$ cat config.mk
export PLATFORM = ihp-sg13g2
export DESIGN_NAME = rr_arb4_sel
export DESIGN_NICKNAME = d
export VERILOG_FILES = /design/src/rtl/rr_arb4_sel_pkg.sv /design/src/rtl/rr_arb4_sel_pick4.sv /design/src/rtl/rr_arb4_sel.sv
export SDC_FILE = /design/constraint.sdc
export NUM_CORES = 1
export LEC_CHECK = 0
export ABC_CLOCK_PERIOD_IN_PS = 1100
export BUFFER_PORTS_ARGS = -buffer_cell sg13g2_buf_2
export CAP_MARGIN = 30
export CELL_PAD_IN_SITES_DETAIL_PLACEMENT = 0
export CELL_PAD_IN_SITES_GLOBAL_PLACEMENT = 1
export CORE_MARGIN = 30
export CORE_UTILIZATION = 38
export CTS_BUF_LIST = sg13g2_buf_4 sg13g2_buf_8
export CTS_CLUSTER_DIAMETER = 40
export DETAILED_ROUTE_END_ITERATION = 7
export PLACE_DENSITY_LB_ADDON = 0.1
export SYNTH_ARGS = -nofsm -noshare
export SYNTH_HDL_FRONTEND = slang
export SYNTH_SLANG_ARGS = --single-unit
$ cat constraint.sdc
create_clock -name clk -period 1.1 [get_ports clk]
set_input_delay 0.055 -clock clk [delete_from_list [all_inputs] [get_ports clk]]
set_output_delay 0.055 -clock clk [all_outputs]
set_load 0.02 [all_outputs]
$ cat src/rtl/rr_arb4_sel_pkg.sv
// Shared types and constants for the 4-source round-robin select arbiter.
package rr_arb4_sel_pkg;

  typedef enum logic {
    IDLE = 1'b0,
    LOCK = 1'b1
  } state_e;

  localparam int IDX_W   = 2;
  localparam int NUM_SRC = 4;

endpackage

$ cat src/rtl/rr_arb4_sel_pick4.sv
// Combinational round-robin search: first set request at start_i, start_i+1, ... (mod 4).
module rr_pick4
  import rr_arb4_sel_pkg::*;
(
  input  logic [NUM_SRC-1:0] req_i,
  input  logic [IDX_W-1:0]   start_i,
  output logic [IDX_W-1:0]   idx_o,
  output logic               found_o
);

  logic [IDX_W-1:0] cand;

  // Walk the order backwards so the earliest position in the search order wins.
  always_comb begin
    found_o = 1'b0;
    idx_o   = start_i;
    cand    = start_i;
    for (int k = NUM_SRC - 1; k >= 0; k--) begin
      cand = start_i + IDX_W'(k);
      if (req_i[cand]) begin
        found_o = 1'b1;
        idx_o   = cand;
      end
    end
  end

endmodule

$ cat src/rtl/rr_arb4_sel.sv
// Round-robin arbiter driving a 4:1 mux select, with burst lock and a one-entry
// valid/ready output register. Define RR4_PARITY_EN to add the OUT_PAR output.
//
// Output handshake: a beat transfers on any cycle where OUT_VALID and OUT_READY
// are both high; OUT_DATA/OUT_SRC never change while OUT_VALID is high and
// OUT_READY is low, and a new grant may load in the same cycle the old beat drains.
module rr_arb4_sel
  import rr_arb4_sel_pkg::*;
#(
  parameter int WIDTH     = 8,
  parameter int BURST_LEN = 4
) (
  input  logic               clk,
  input  logic               rst,
  input  logic [NUM_SRC-1:0] REQ,
  input  logic [WIDTH-1:0]   F_IN,
  input  logic               OUT_READY,
  output logic [IDX_W-1:0]   S,
  output logic [NUM_SRC-1:0] GNT,
  output logic [WIDTH-1:0]   OUT_DATA,
  output logic [IDX_W-1:0]   OUT_SRC,
  output logic               OUT_VALID,
`ifdef RR4_PARITY_EN
  output logic               OUT_PAR,
`endif
  output state_e             dbg_state_o
);

  localparam logic [3:0] BURST_CNT = 4'(BURST_LEN);
  localparam state_e     AFTER_GRANT = (BURST_LEN > 1) ? LOCK : IDLE;

  state_e           state_q, state_d;
  logic [3:0]       cnt_q, cnt_d;
  logic [IDX_W-1:0] ptr_q, ptr_d;
  logic [WIDTH-1:0] data_q;
  logic [IDX_W-1:0] src_q;
  logic             valid_q;

  logic             can_load;
  logic             grant;
  logic [IDX_W-1:0] win;
  logic [IDX_W-1:0] pick_idx;
  logic             pick_found;

  rr_pick4 u_pick (
    .req_i   (REQ),
    .start_i (ptr_q + 2'd1),
    .idx_o   (pick_idx),
    .found_o (pick_found)
  );

  assign can_load = !valid_q | OUT_READY;

  always_comb begin
    state_d = state_q;
    cnt_d   = cnt_q;
    ptr_d   = ptr_q;
    grant   = 1'b0;
    win     = ptr_q;
    case (state_q)
      IDLE: begin
        if (can_load && pick_found) begin
          grant   = 1'b1;
          win     = pick_idx;
          ptr_d   = pick_idx;
          cnt_d   = 4'd1;
          state_d = AFTER_GRANT;
        end
      end
      LOCK: begin
        if (can_load && REQ[ptr_q]) begin
          grant = 1'b1;
          win   = ptr_q;
          if (cnt_q + 4'd1 == BURST_CNT) begin
            state_d = IDLE;
            cnt_d   = 4'd0;
          end else begin
            cnt_d = cnt_q + 4'd1;
          end
        end else if (can_load) begin
          // Owner dropped its request: release and re-arbitrate in this cycle.
          if (pick_found) begin
            grant   = 1'b1;
            win     = pick_idx;
            ptr_d   = pick_idx;
            cnt_d   = 4'd1;
            state_d = AFTER_GRANT;
          end else begin
            state_d = IDLE;
            cnt_d   = 4'd0;
          end
        end
      end
      default: state_d = IDLE;
    endcase
    if (rst) begin
      grant = 1'b0;
    end
  end

  // Idle select parks on PTR so the mux does not toggle between grants.
  assign S   = grant ? win : ptr_q;
  assign GNT = grant ? (4'b0001 << win) : 4'b0000;

  always_ff @(posedge clk) begin
    if (rst) begin
      state_q <= IDLE;
      cnt_q   <= 4'd0;
      ptr_q   <= 2'd3;
    end else begin
      state_q <= state_d;
      cnt_q   <= cnt_d;
      ptr_q   <= ptr_d;
    end
  end

  always_ff @(posedge clk) begin
    if (rst) begin
      valid_q <= 1'b0;
      data_q  <= '0;
      src_q   <= '0;
    end else if (grant) begin
      valid_q <= 1'b1;
      data_q  <= F_IN;
      src_q   <= win;
    end else if (OUT_READY) begin
      valid_q <= 1'b0;
    end
  end

`ifdef RR4_PARITY_EN
  logic par_q;
  always_ff @(posedge clk) begin
    if (rst) begin
      par_q <= 1'b0;
    end else if (grant) begin
      par_q <= ^F_IN;
    end
  end
  assign OUT_PAR = par_q;
`endif

  assign OUT_DATA    = data_q;
  assign OUT_SRC     = src_q;
  assign OUT_VALID   = valid_q;
  assign dbg_state_o = state_q;

endmodule

======== Word-level counts from Yosys, hierarchy flattened ========
Index checks and enable logic that the tools add are counted.
word-level totals
  register bits after elaboration ......... 18
  output and inout port bits .............. 18
  input port bits ......................... 15
  word-level logic and storage cells ...... 70
cells by class
  equal/unequal tests ..................... 3
  bitwise gates (word level) .............. 2
  reductions and logical operators ........ 5
  $add $sub $neg .......................... 5
  mux-type cells .......................... 43
  shifts and indexed selects .............. 1
  magnitude comparators ................... 5
operators with widths
  cell                                                   number
  2-to-1 mux 1 bit                                       20
  2-to-1 mux 4 bit                                       5
  2-to-1 mux 2 bit                                       9
  < comparator 2 x 3 -> 1 bit, second input constant     5
  binary-select mux 1 bit (select 2 bit)                 5
  one-hot mux 4 bit (2 select lines)                     1
  adder 2 x 1 -> 2 bit, second input constant            2
  adder 2 bit, second input constant                     2
  adder 4 x 1 -> 4 bit, second input constant            1
  equality test 4 x 3 -> 1 bit, second input constant    1
  one-hot mux 1 bit (2 select lines)                     2
  one-hot mux 2 bit (2 select lines)                     1
  << shifter 1 x 2 -> 4 bit, first input constant        1
  inequality test 3 x 1 -> 1 bit, second input constant  1
  logical AND 1 bit                                      2
  inequality test 2 bit, second input constant           1
  AND reduction 2 bit                                    1
  nonzero test 2 bit                                     1
  zero test 1 bit                                        1
  NOT 1 bit                                              1
  bitwise OR 1 bit                                       1

======== Longest topological paths before layout ========
Gate-level depths: netlist (run 1).
  depth in word-level cells ............... 14
  mapped depth ............................ 7
  depth with buffers taken out ............ 6

======== Cells and area by module ========
A second synthesis (run 1) with hierarchy kept.
second synthesis, totals
  cell total of the unflattened synthesis .. 129
  area total of the unflattened synthesis .. 1899.6 sq um
modules (own cells, without submodules)
  module       instances  sequential area each (sq um)  area an instance (sq um)  cells each
  rr_arb4_sel  1          881.8                         1739.9                    112
  rr_pick4     1          0.0                           159.7                     17

======== Worst setup path before layout (run 1) ========
Ideal clock, no wire load.
  path type ............................... register to output
  start ................................... reg ptr_q[1]
  end ..................................... out GNT[0]
  slack ................................... -38 ps
  stages on the path, launching flop included .. 6
  buffers on the path ..................... 0
  arrival time ............................ 1083 ps
  required time ........................... 1045 ps
  cells stage by stage .................... dfrbpq_1 mux2_2 mux2_1 nand2b_2 mux2_2 nor3_1
between the ends
  word-level cells in the longest chain between the ends .. 14
  elaborated cells on any way between the ends .. 37
  those cells by class .................... add/sub (4); shift (1); mux (30); reduce/logical (2)
RTL lines
  element                                                                                   line                                   source
  start, declared                                                                           rr_arb4_sel.sv:34                      logic [IDX_W-1:0] ptr_q, ptr_d;
  start signal, assigned                                                                    rr_arb4_sel.sv:113                     ptr_q <= ptr_d;
  adder 2 x 1 -> 2 bit                                                                      rr_arb4_sel.sv:47                      .start_i (ptr_q + 2'd1),
  adder 2 bit                                                                               rr_arb4_sel_pick4.sv:19                cand = start_i + IDX_W'(k);
  binary-select mux 1 bit (select 2 bit)                                                    rr_arb4_sel_pick4.sv:20                if (req_i[cand]) begin
  2-to-1 mux 1 bit (not written as such)                                                    rr_arb4_sel_pick4.sv:20
  2-to-1 mux 2 bit or 2-to-1 mux 1 bit (tied branches) (4 in series)                        rr_arb4_sel_pick4.sv:20
  2-to-1 mux 2 bit or 2-to-1 mux 1 bit (tied branches) (2 in series)                        --
  2-to-1 mux 2 bit or 2-to-1 mux 1 bit (tied branches)                                      rr_arb4_sel.sv:71                      if (can_load && REQ[ptr_q]) begin
  one-hot mux 2 bit (2 select lines) or one-hot mux 1 bit (2 select lines) (tied branches)  --
  << shifter 1 x 2 -> 4 bit or 2-to-1 mux 1 bit (tied branches)                             rr_arb4_sel.sv:103, rr_arb4_sel.sv:96
  2-to-1 mux 4 bit *                                                                        rr_arb4_sel.sv:103                     assign GNT = grant ? (4'b0001 << win) : 4'b0000;
  end, declared                                                                             rr_arb4_sel.sv:19                      output logic [NUM_SRC-1:0] GNT,
Mark *: on every way between the ends. The rest lies on a longest branch, timed or not. The select of a mux whose other input is x is not followed.

======== Worst setup path after layout (run 1) ========
  start ................................... reg ptr_q[1]
  end ..................................... out GNT[2]
Same word-level chain as after synthesis.

==> results of run 1 <==
==> power by group <==
part	switching [mW]	internal [mW]	total (mW)
registers	0.0231	0.943	0.966
clock network	0.158	0.172	0.330
logic	0.267	0.246	0.513
==> kinds of logic after synthesis <==
family | count (synthesis) | share of synthesized area [%]
multiplexers | 5 | 4.78
buffers and inverters | 8 | 4.51
AO/OA/AOI/OAI | 33 | 15.9
AND/OR/NAND/NOR | 66 | 29.1
other | 1 | 0.361
XOR/XNOR | 2 | 1.44
flip-flops | 18 | 43.8
==> flip-flops by register name, indices dropped and copies added (netlist names) <==
| signal | flops |
|---|---|
| OUT_DATA | 8 |
| cnt_q | 4 |
| OUT_SRC | 2 |
| ptr_q | 2 |
| OUT_VALID | 1 |
| dbg_state_o | 1 |
==> through the flow <==
stage | instance area, sq um | std cells | worst slack [ns]
2_1_floorplan | 2160 | 150 | 0.00986
3_3_place_gp | 2570 | 198 | -0.0306
3_5_place_dp | 2570 | 198 | -0.0749
4_1_cts | 2710 | 210 | -0.227
5_1_grt | 2750 | 211 | -0.298
6_report | 2750 | 211 | -0.217
==> critical path: stages, from the launching register on <==
cell and delay, ns:
dfrbpq_2 0.21, mux2_2 0.19, mux2_2 0.16, nor2b_2 0.12, nand2b_2 0.04, o21ai_1 0.04
buf_2 0.10, nor3_2 0.09, buf_2 0.12
==> area by class of cell <==
type | count | area [sq um]
fill | 324 | 2450
multi-input combinational | 106 | 1100
sequential | 18 | 884
timing repair buffer | 58 | 532
tie | 18 | 131
clock buffer | 5 | 72.6
inverter | 4 | 23.6
clock inverter | 2 | 10.9
==> path summary, 6_finish.rpt <==
path | end | slack, ns | cells past startpoint
setup / recovery | GNT[2] | -0.22 | 8
hold / removal | OUT_DATA[1] | 0.02 | 2
setup reg to reg | OUT_SRC[1] | -0.05 | 8
hold reg to reg | OUT_SRC[1] | 0.30 | 2
==> placed cells by master, fill, tap and decap left out, types with 2 or more instances in the layout <==
cell type and n:
o21ai_1 12, nor3_2 6, a22oi_1 9, a21oi_2 3, nand3_1 3, buf_8 3
nand2b_2 2, and2_1 3, buf_4 5, mux2_2 4, nor2b_1 8, buf_1 21
tiehi 18, inv_1 5, nand2b_1 2, nor2_1 9, nand2_2 3, a21oi_1 9
nand2_1 21, dfrbpq_1 17, buf_2 34, or4_1 2
==> metal layers <==
metal / routed length [um] / global-route usage (%) / vias to the layer above
Metal1: - / - / 617
Metal3: 1910 / 5.59 / 26
Metal4: 95 / 0 / 0
Metal5: 0 / 0 / -
Metal2: 2680 / 9.48 / 487
==> timing repair <==
action | in CTS | in global routing
hold buffers | 0 | 0
setup buffers | 7 | 3
gates cloned | 0 | 0
pin swaps | 7 | 11
gates resized for setup | 8 | 7
setup endpoints to repair | 12 | 14
==> summary.md, run 1 <==
| Metric | Value |
|---|---|
| Status | complete, but fails checks |
| Violated checks | setup timing |
| Clock Sinks | 18 |
| Gate Count Post-Synth | 133 |
| Post-DP HPWL | 3740 um |
| Final WL | 4690 um |
| Final Wtd Congestion | 0.516 |
| Clk Latency, worst-skew pair | 0.19 ns |
| Gr usage total | 3.66% |
| Tmin final | 1.32 ns |
| Max cap viols | 0 |
| Layout cell share with drive strength beyond 1 | 31.8% |
| Count leader, synth | nand2_1 |
| Leakage | 163 nW |
| Core Area | 5210 sq um |
| Syn Area/Cell | 15.1 sq um |
| Syn Std Cell Area | 2010 sq um |
| Tapcells | 0 |
| CTS tree | built |
| Peak supply drop | 7.00 mV |
| Die area | 17600 sq um |
| Synth area leaders | dfrbpq_1 (44%), nand2_1 (7.9%), o21ai_1 (5.4%) |
| Vias | 1130 |
| FF+latch count, synth | 18 |
| Vias per inst | 5.36 |
| Launching element type of the critical path | flip-flop |
| Nets | 226 |
| CP arrival | 1.26 ns |
| Final period util | 120% |
| First-pass GRT wire length | 7080 um |
| Die span in x | 133 um |
| Sequential fraction of the synthesis area | 43.8% |
| Crit path from | ptr_q[1] |
| Die Y | 133 um |
| Drt first pass iters | 4 |
| Slew headroom | 92.3% |
| WS Path Type | reg2out |
| Vias in the first global route | 1139 |
| Clk root buf | buf_4 |
| Main synth FF type | dfrbpq_1 |
| Hold slack final | 0.0170 ns |
| Max-fanout violation count | 0 |
| Clock Skew | 0.00252 ns |
| Post-synth top cells | nand2_1 (22), dfrbpq_1 (18), o21ai_1 (12), a21oi_1 (11), nor2_1 (10) |
| Fin worst setup slack | -0.217 ns |
| Setup crit end kind | output pin |
| Max Slew Vio Count | 0 |
| Row count | 19 |
| RSZ-0062 raised after global routing | true |
| CTS buffer count | 5 |
| Antenna Nets Post-Route | 0 |
| Overflow after GRT | 0 |
| 1st-iter DRT viols | 108 |
| Wirelength per Cell | 22.2 um |
| Synth area leader | dfrbpq_1 |
| Post-route DRC | 0 |
| Power Density | 658 nW/um^2 |
| Clock Path Buffers | 2 |
| Setup TNS | -1.29 ns |
| Buffers on Ports | 32 |
| Min-delay src | rst |
| Netlist cell types | 28 |
| Max Clk Rate | 0.759 GHz |
| Final Setup Violations | 8 |
| H-tree depth | 2 |
| Largest net degree at the start of global routing | 9 |
| Slew at the pin closest to its max-slew limit | 0.193 ns |
| Hold WC Path Type | in2reg |
| Inserted Diodes | 0 |
| Fin util | 52.9% |
| Initial antenna violation count | 0 |
| Area grow syn2layout | 36.8% |
| Yosys top cell area share | 43.8% |
| Worst-path clk slew | 0.04 ns |
| Initial Utilization | 38.7% |
| Synthesis Warnings | 1 |
| IO Pins | 33 |
| Tot Pwr | 1.81 mW |
| Hold Fails Final Rpt | 0 |
| CP Max Fanout | 5 |
| Worst EP required | 1.04 ns |
| FF-to-FF Start | ptr_q[1] |
No activity file was read; power rests on OpenSTA's default activity.
==> inputs of run 2 (changes only) <==
--- a/config.mk
+++ b/config.mk
@@ -5,13 +5,14 @@
 export SDC_FILE = /design/constraint.sdc
 export NUM_CORES = 1
 export LEC_CHECK = 0
+export ABC_AREA = 1
 export ABC_CLOCK_PERIOD_IN_PS = 1100
 export BUFFER_PORTS_ARGS = -buffer_cell sg13g2_buf_2
 export CAP_MARGIN = 30
 export CELL_PAD_IN_SITES_DETAIL_PLACEMENT = 0
 export CELL_PAD_IN_SITES_GLOBAL_PLACEMENT = 1
 export CORE_MARGIN = 30
-export CORE_UTILIZATION = 38
+export CORE_UTILIZATION = 37
 export CTS_BUF_LIST = sg13g2_buf_4 sg13g2_buf_8
 export CTS_CLUSTER_DIAMETER = 40
 export DETAILED_ROUTE_END_ITERATION = 7
==> run 2 against run 1 <==
Compared with the run above: the run still ends with setup timing unresolved; via count is 7.3% lower; wire length fell by 8.9%; final area is 0.40% higher; clock-buffer cell count stayed put; fmax fell by 5.0%; sequential share of layout area down 0.13 points; total power rose by 41%; flip-flop and latch count did not move; clock skew decreased by 0.0011 ns; global-route usage down 0.13 points; largest cell class unchanged; combinational power is 130% higher.
==> summary.md, run 2 <==
| Metric | Value |
|---|---|
| Slew at the pin closest to its max-slew limit | 0.173 ns |
| IO Pins | 33 |
| Synth area leader | dfrbpq_1 |
| Initial antenna violation count | 0 |
| Clock Sinks | 18 |
| Nets | 242 |
| Core Area | 5240 sq um |
| H-tree depth | 2 |
| CP Max Fanout | 8 |
| Tapcells | 0 |
| Row count | 19 |
| Largest net degree at the start of global routing | 9 |
| Worst-path clk slew | 0.04 ns |
| Peak supply drop | 7.09 mV |
| Drt first pass iters | 4 |
| Final Wtd Congestion | 0.498 |
| WS Path Type | reg2out |
| Leakage | 167 nW |
| Tmin final | 1.39 ns |
| Post-route DRC | 0 |
| Clock Skew | 0.00145 ns |
| 1st-iter DRT viols | 45 |
| Tot Pwr | 2.55 mW |
| Power Density | 924 nW/um^2 |
| Max Slew Vio Count | 0 |
| RSZ-0062 raised after global routing | true |
| Status | complete, but fails checks |
| Overflow after GRT | 0 |
| Gr usage total | 3.53% |
| Netlist cell types | 22 |
| Vias per inst | 4.62 |
| Critical Path Slowest Stage Cell | dfrbpq_2 |
| Max Clk Rate | 0.721 GHz |
| Max cap viols | 0 |
| Max incr delay on CP | 0.19 ns |
| Setup TNS | -1.82 ns |
| Fin util | 52.7% |
| Die area | 17700 sq um |
| Vias in the first global route | 1161 |
| Synthesis Warnings | 1 |
| Violated checks | setup timing |
| Finished layout cell area | 2760 sq um |
| Largest register FFs | 8 |
| Main synth FF type | dfrbpq_1 |
| Clk root buf | buf_4 |
| Reg2Reg Setup Slack | -0.09 ns |
| Gate Count Post-Synth | 145 |
| Vias | 1048 |
| Buffers on Ports | 32 |
| Clk Latency, worst-skew pair | 0.18 ns |
| Hold Fails Final Rpt | 0 |
| Max-fanout violation count | 0 |
| Die Y | 133 um |
| Wirelength per Cell | 18.8 um |
| Antenna Nets Post-Route | 0 |
| Setup crit end kind | output pin |
| Most common cell after layout, fill and taps aside | buf_2 |
| Final period util | 126% |
| Final WL | 4270 um |
| Fin worst setup slack | -0.287 ns |
| DP Area | 2470 sq um |
| FF+latch count, synth | 18 |
| Initial Utilization | 37.8% |
| Worst EP required | 1.04 ns |
| Post-DP HPWL | 3500 um |
| WP buf/inv | 5 |
| Clock Path Buffers | 2 |
| First-pass GRT wire length | 6940 um |
| CTS buffer count | 5 |
| Die span in x | 133 um |
| Final Setup Violations | 11 |
| Cells along the critical path | buf_8 -> inv_8 -> nand2_2 -> nand2_2 -> nand2_2 -> nand2_2 -> nand2_2 -> nand2_2 -> inv_2 -> nand3_1 -> nand2_2 -> inv_2 -> nor2_2 -> buf_8 |
| Sequential fraction of the synthesis area | 44.5% |
| Most frequent cells in the layout | buf_2 (33), nand2_1 (27), nand2_2 (23) |
| Syn Std Cell Area | 1980 sq um |
| Layout cell share with drive strength beyond 1 | 36.6% |
| Cell family with most CP delay | simple AND/OR/NAND/NOR gates |
| Post-synth top cells | nand2_1 (37), dfrbpq_1 (18), inv_1 (17), o21ai_1 (14), nand2_2 (13) |
| Hold WC Path Type | in2reg |
| Most used cell, CP | nand2_2 |
| Count leader, synth | nand2_1 |
| Slew headroom | 93.1% |
| Yosys top cell area share | 44.5% |
| CP arrival | 1.33 ns |
| Inserted Diodes | 0 |
| Syn Area/Cell | 13.7 sq um |
| Launching element type of the critical path | flip-flop |
| CTS tree | built |
| Synth area leaders | dfrbpq_1 (44%), nand2_1 (14%), nand2_2 (7.1%) |
| Area grow syn2layout | 39.3% |
==> run 2: cell types whose count changed after synthesis, moves of 5 or more <==
cell / change
a21oi_1: -5
a22oi_1: -9
inv_1: +14
nand2_1: +15
nand2_2: +11
nor2_2: +5
nor2b_1: -5
nor3_1: -5
==> run 2: where the power goes <==
group	total, mW	switching, mW	internal, mW
Clock	0.323	0.150	0.172
Sequential	1.06	0.0453	1.02
Combinational	1.17	0.666	0.504
Total	2.55	0.862	1.69
==> run 2: final timing paths <==
| check | start | endpoint | cells past startpoint |
|---|---|---|---|
| worst max-delay path | ptr_q[0] | GNT[0] | 14 |
| worst min register to register | OUT_DATA[2] | OUT_DATA[2] | 2 |
| worst max register to register | ptr_q[0] | ptr_q[0] | 13 |
| worst min-delay path | rst | OUT_VALID | 2 |
==> run 2: cells by family after synthesis <==
kind of cell | after synthesis | synth area share (%)
other | 1 | 0.366
buffers and inverters | 23 | 9.33
and+or+nand+nor | 79 | 33.8
xor gates and xnor gates | 3 | 2.20
AOI/OAI and AO/OA | 21 | 9.88
DFF | 18 | 44.5
==> run 2: what timing repair did <==
item                                    4_1_cts  5_1_grt
gates resized for setup                       8       15
pin swaps                                    10        8
hold buffers                                  0        0
endpoints found under the setup margin        8       23
setup buffers                                19       11
==> run 2: area by class of cell <==
type	instances	area (sq um)
Clock buffer	5	72.6
Clock inverter	2	10.9
Fill cell	328	2480
Inverter	22	143
Multi-Input combinational cell	103	953
Sequential cell	18	884
Tie cell	18	131
Timing Repair Buffer	59	570
==> run 2: metrics by stage <==
step	instances	setup WS [ns]	hold slack [ns]
final	227	-0.287	0.0369
after global routing	227	-0.393	0.0365
after CTS	229	-0.251	0.0315
after detailed placement	207	-0.0617	0.230
after global placement	207	-0.0645	0.226
after floorplan	162	0.0510	0.108
==> run 2: worst register-to-register path: cells and delay by family, from the launching register on <==
kind,cells,stage delay [ns]
flip-flops,1,0.19
AND/OR/NAND/NOR,9,0.61
buffers and inverters,4,0.27
==> run 2: routing by layer <==
| layer | share of wire, % | wire [um] | up-vias | track usage [%] |
|---|---|---|---|---|
| Metal1 | - | - | 605 | - |
| Metal2 | 60 | 2560 | 439 | 9.00 |
| Metal3 | 40 | 1690 | 4 | 5.49 |
| Metal4 | 0.44 | 19 | 0 | 0 |
| Metal5 | 0 | 0 | - | 0 |
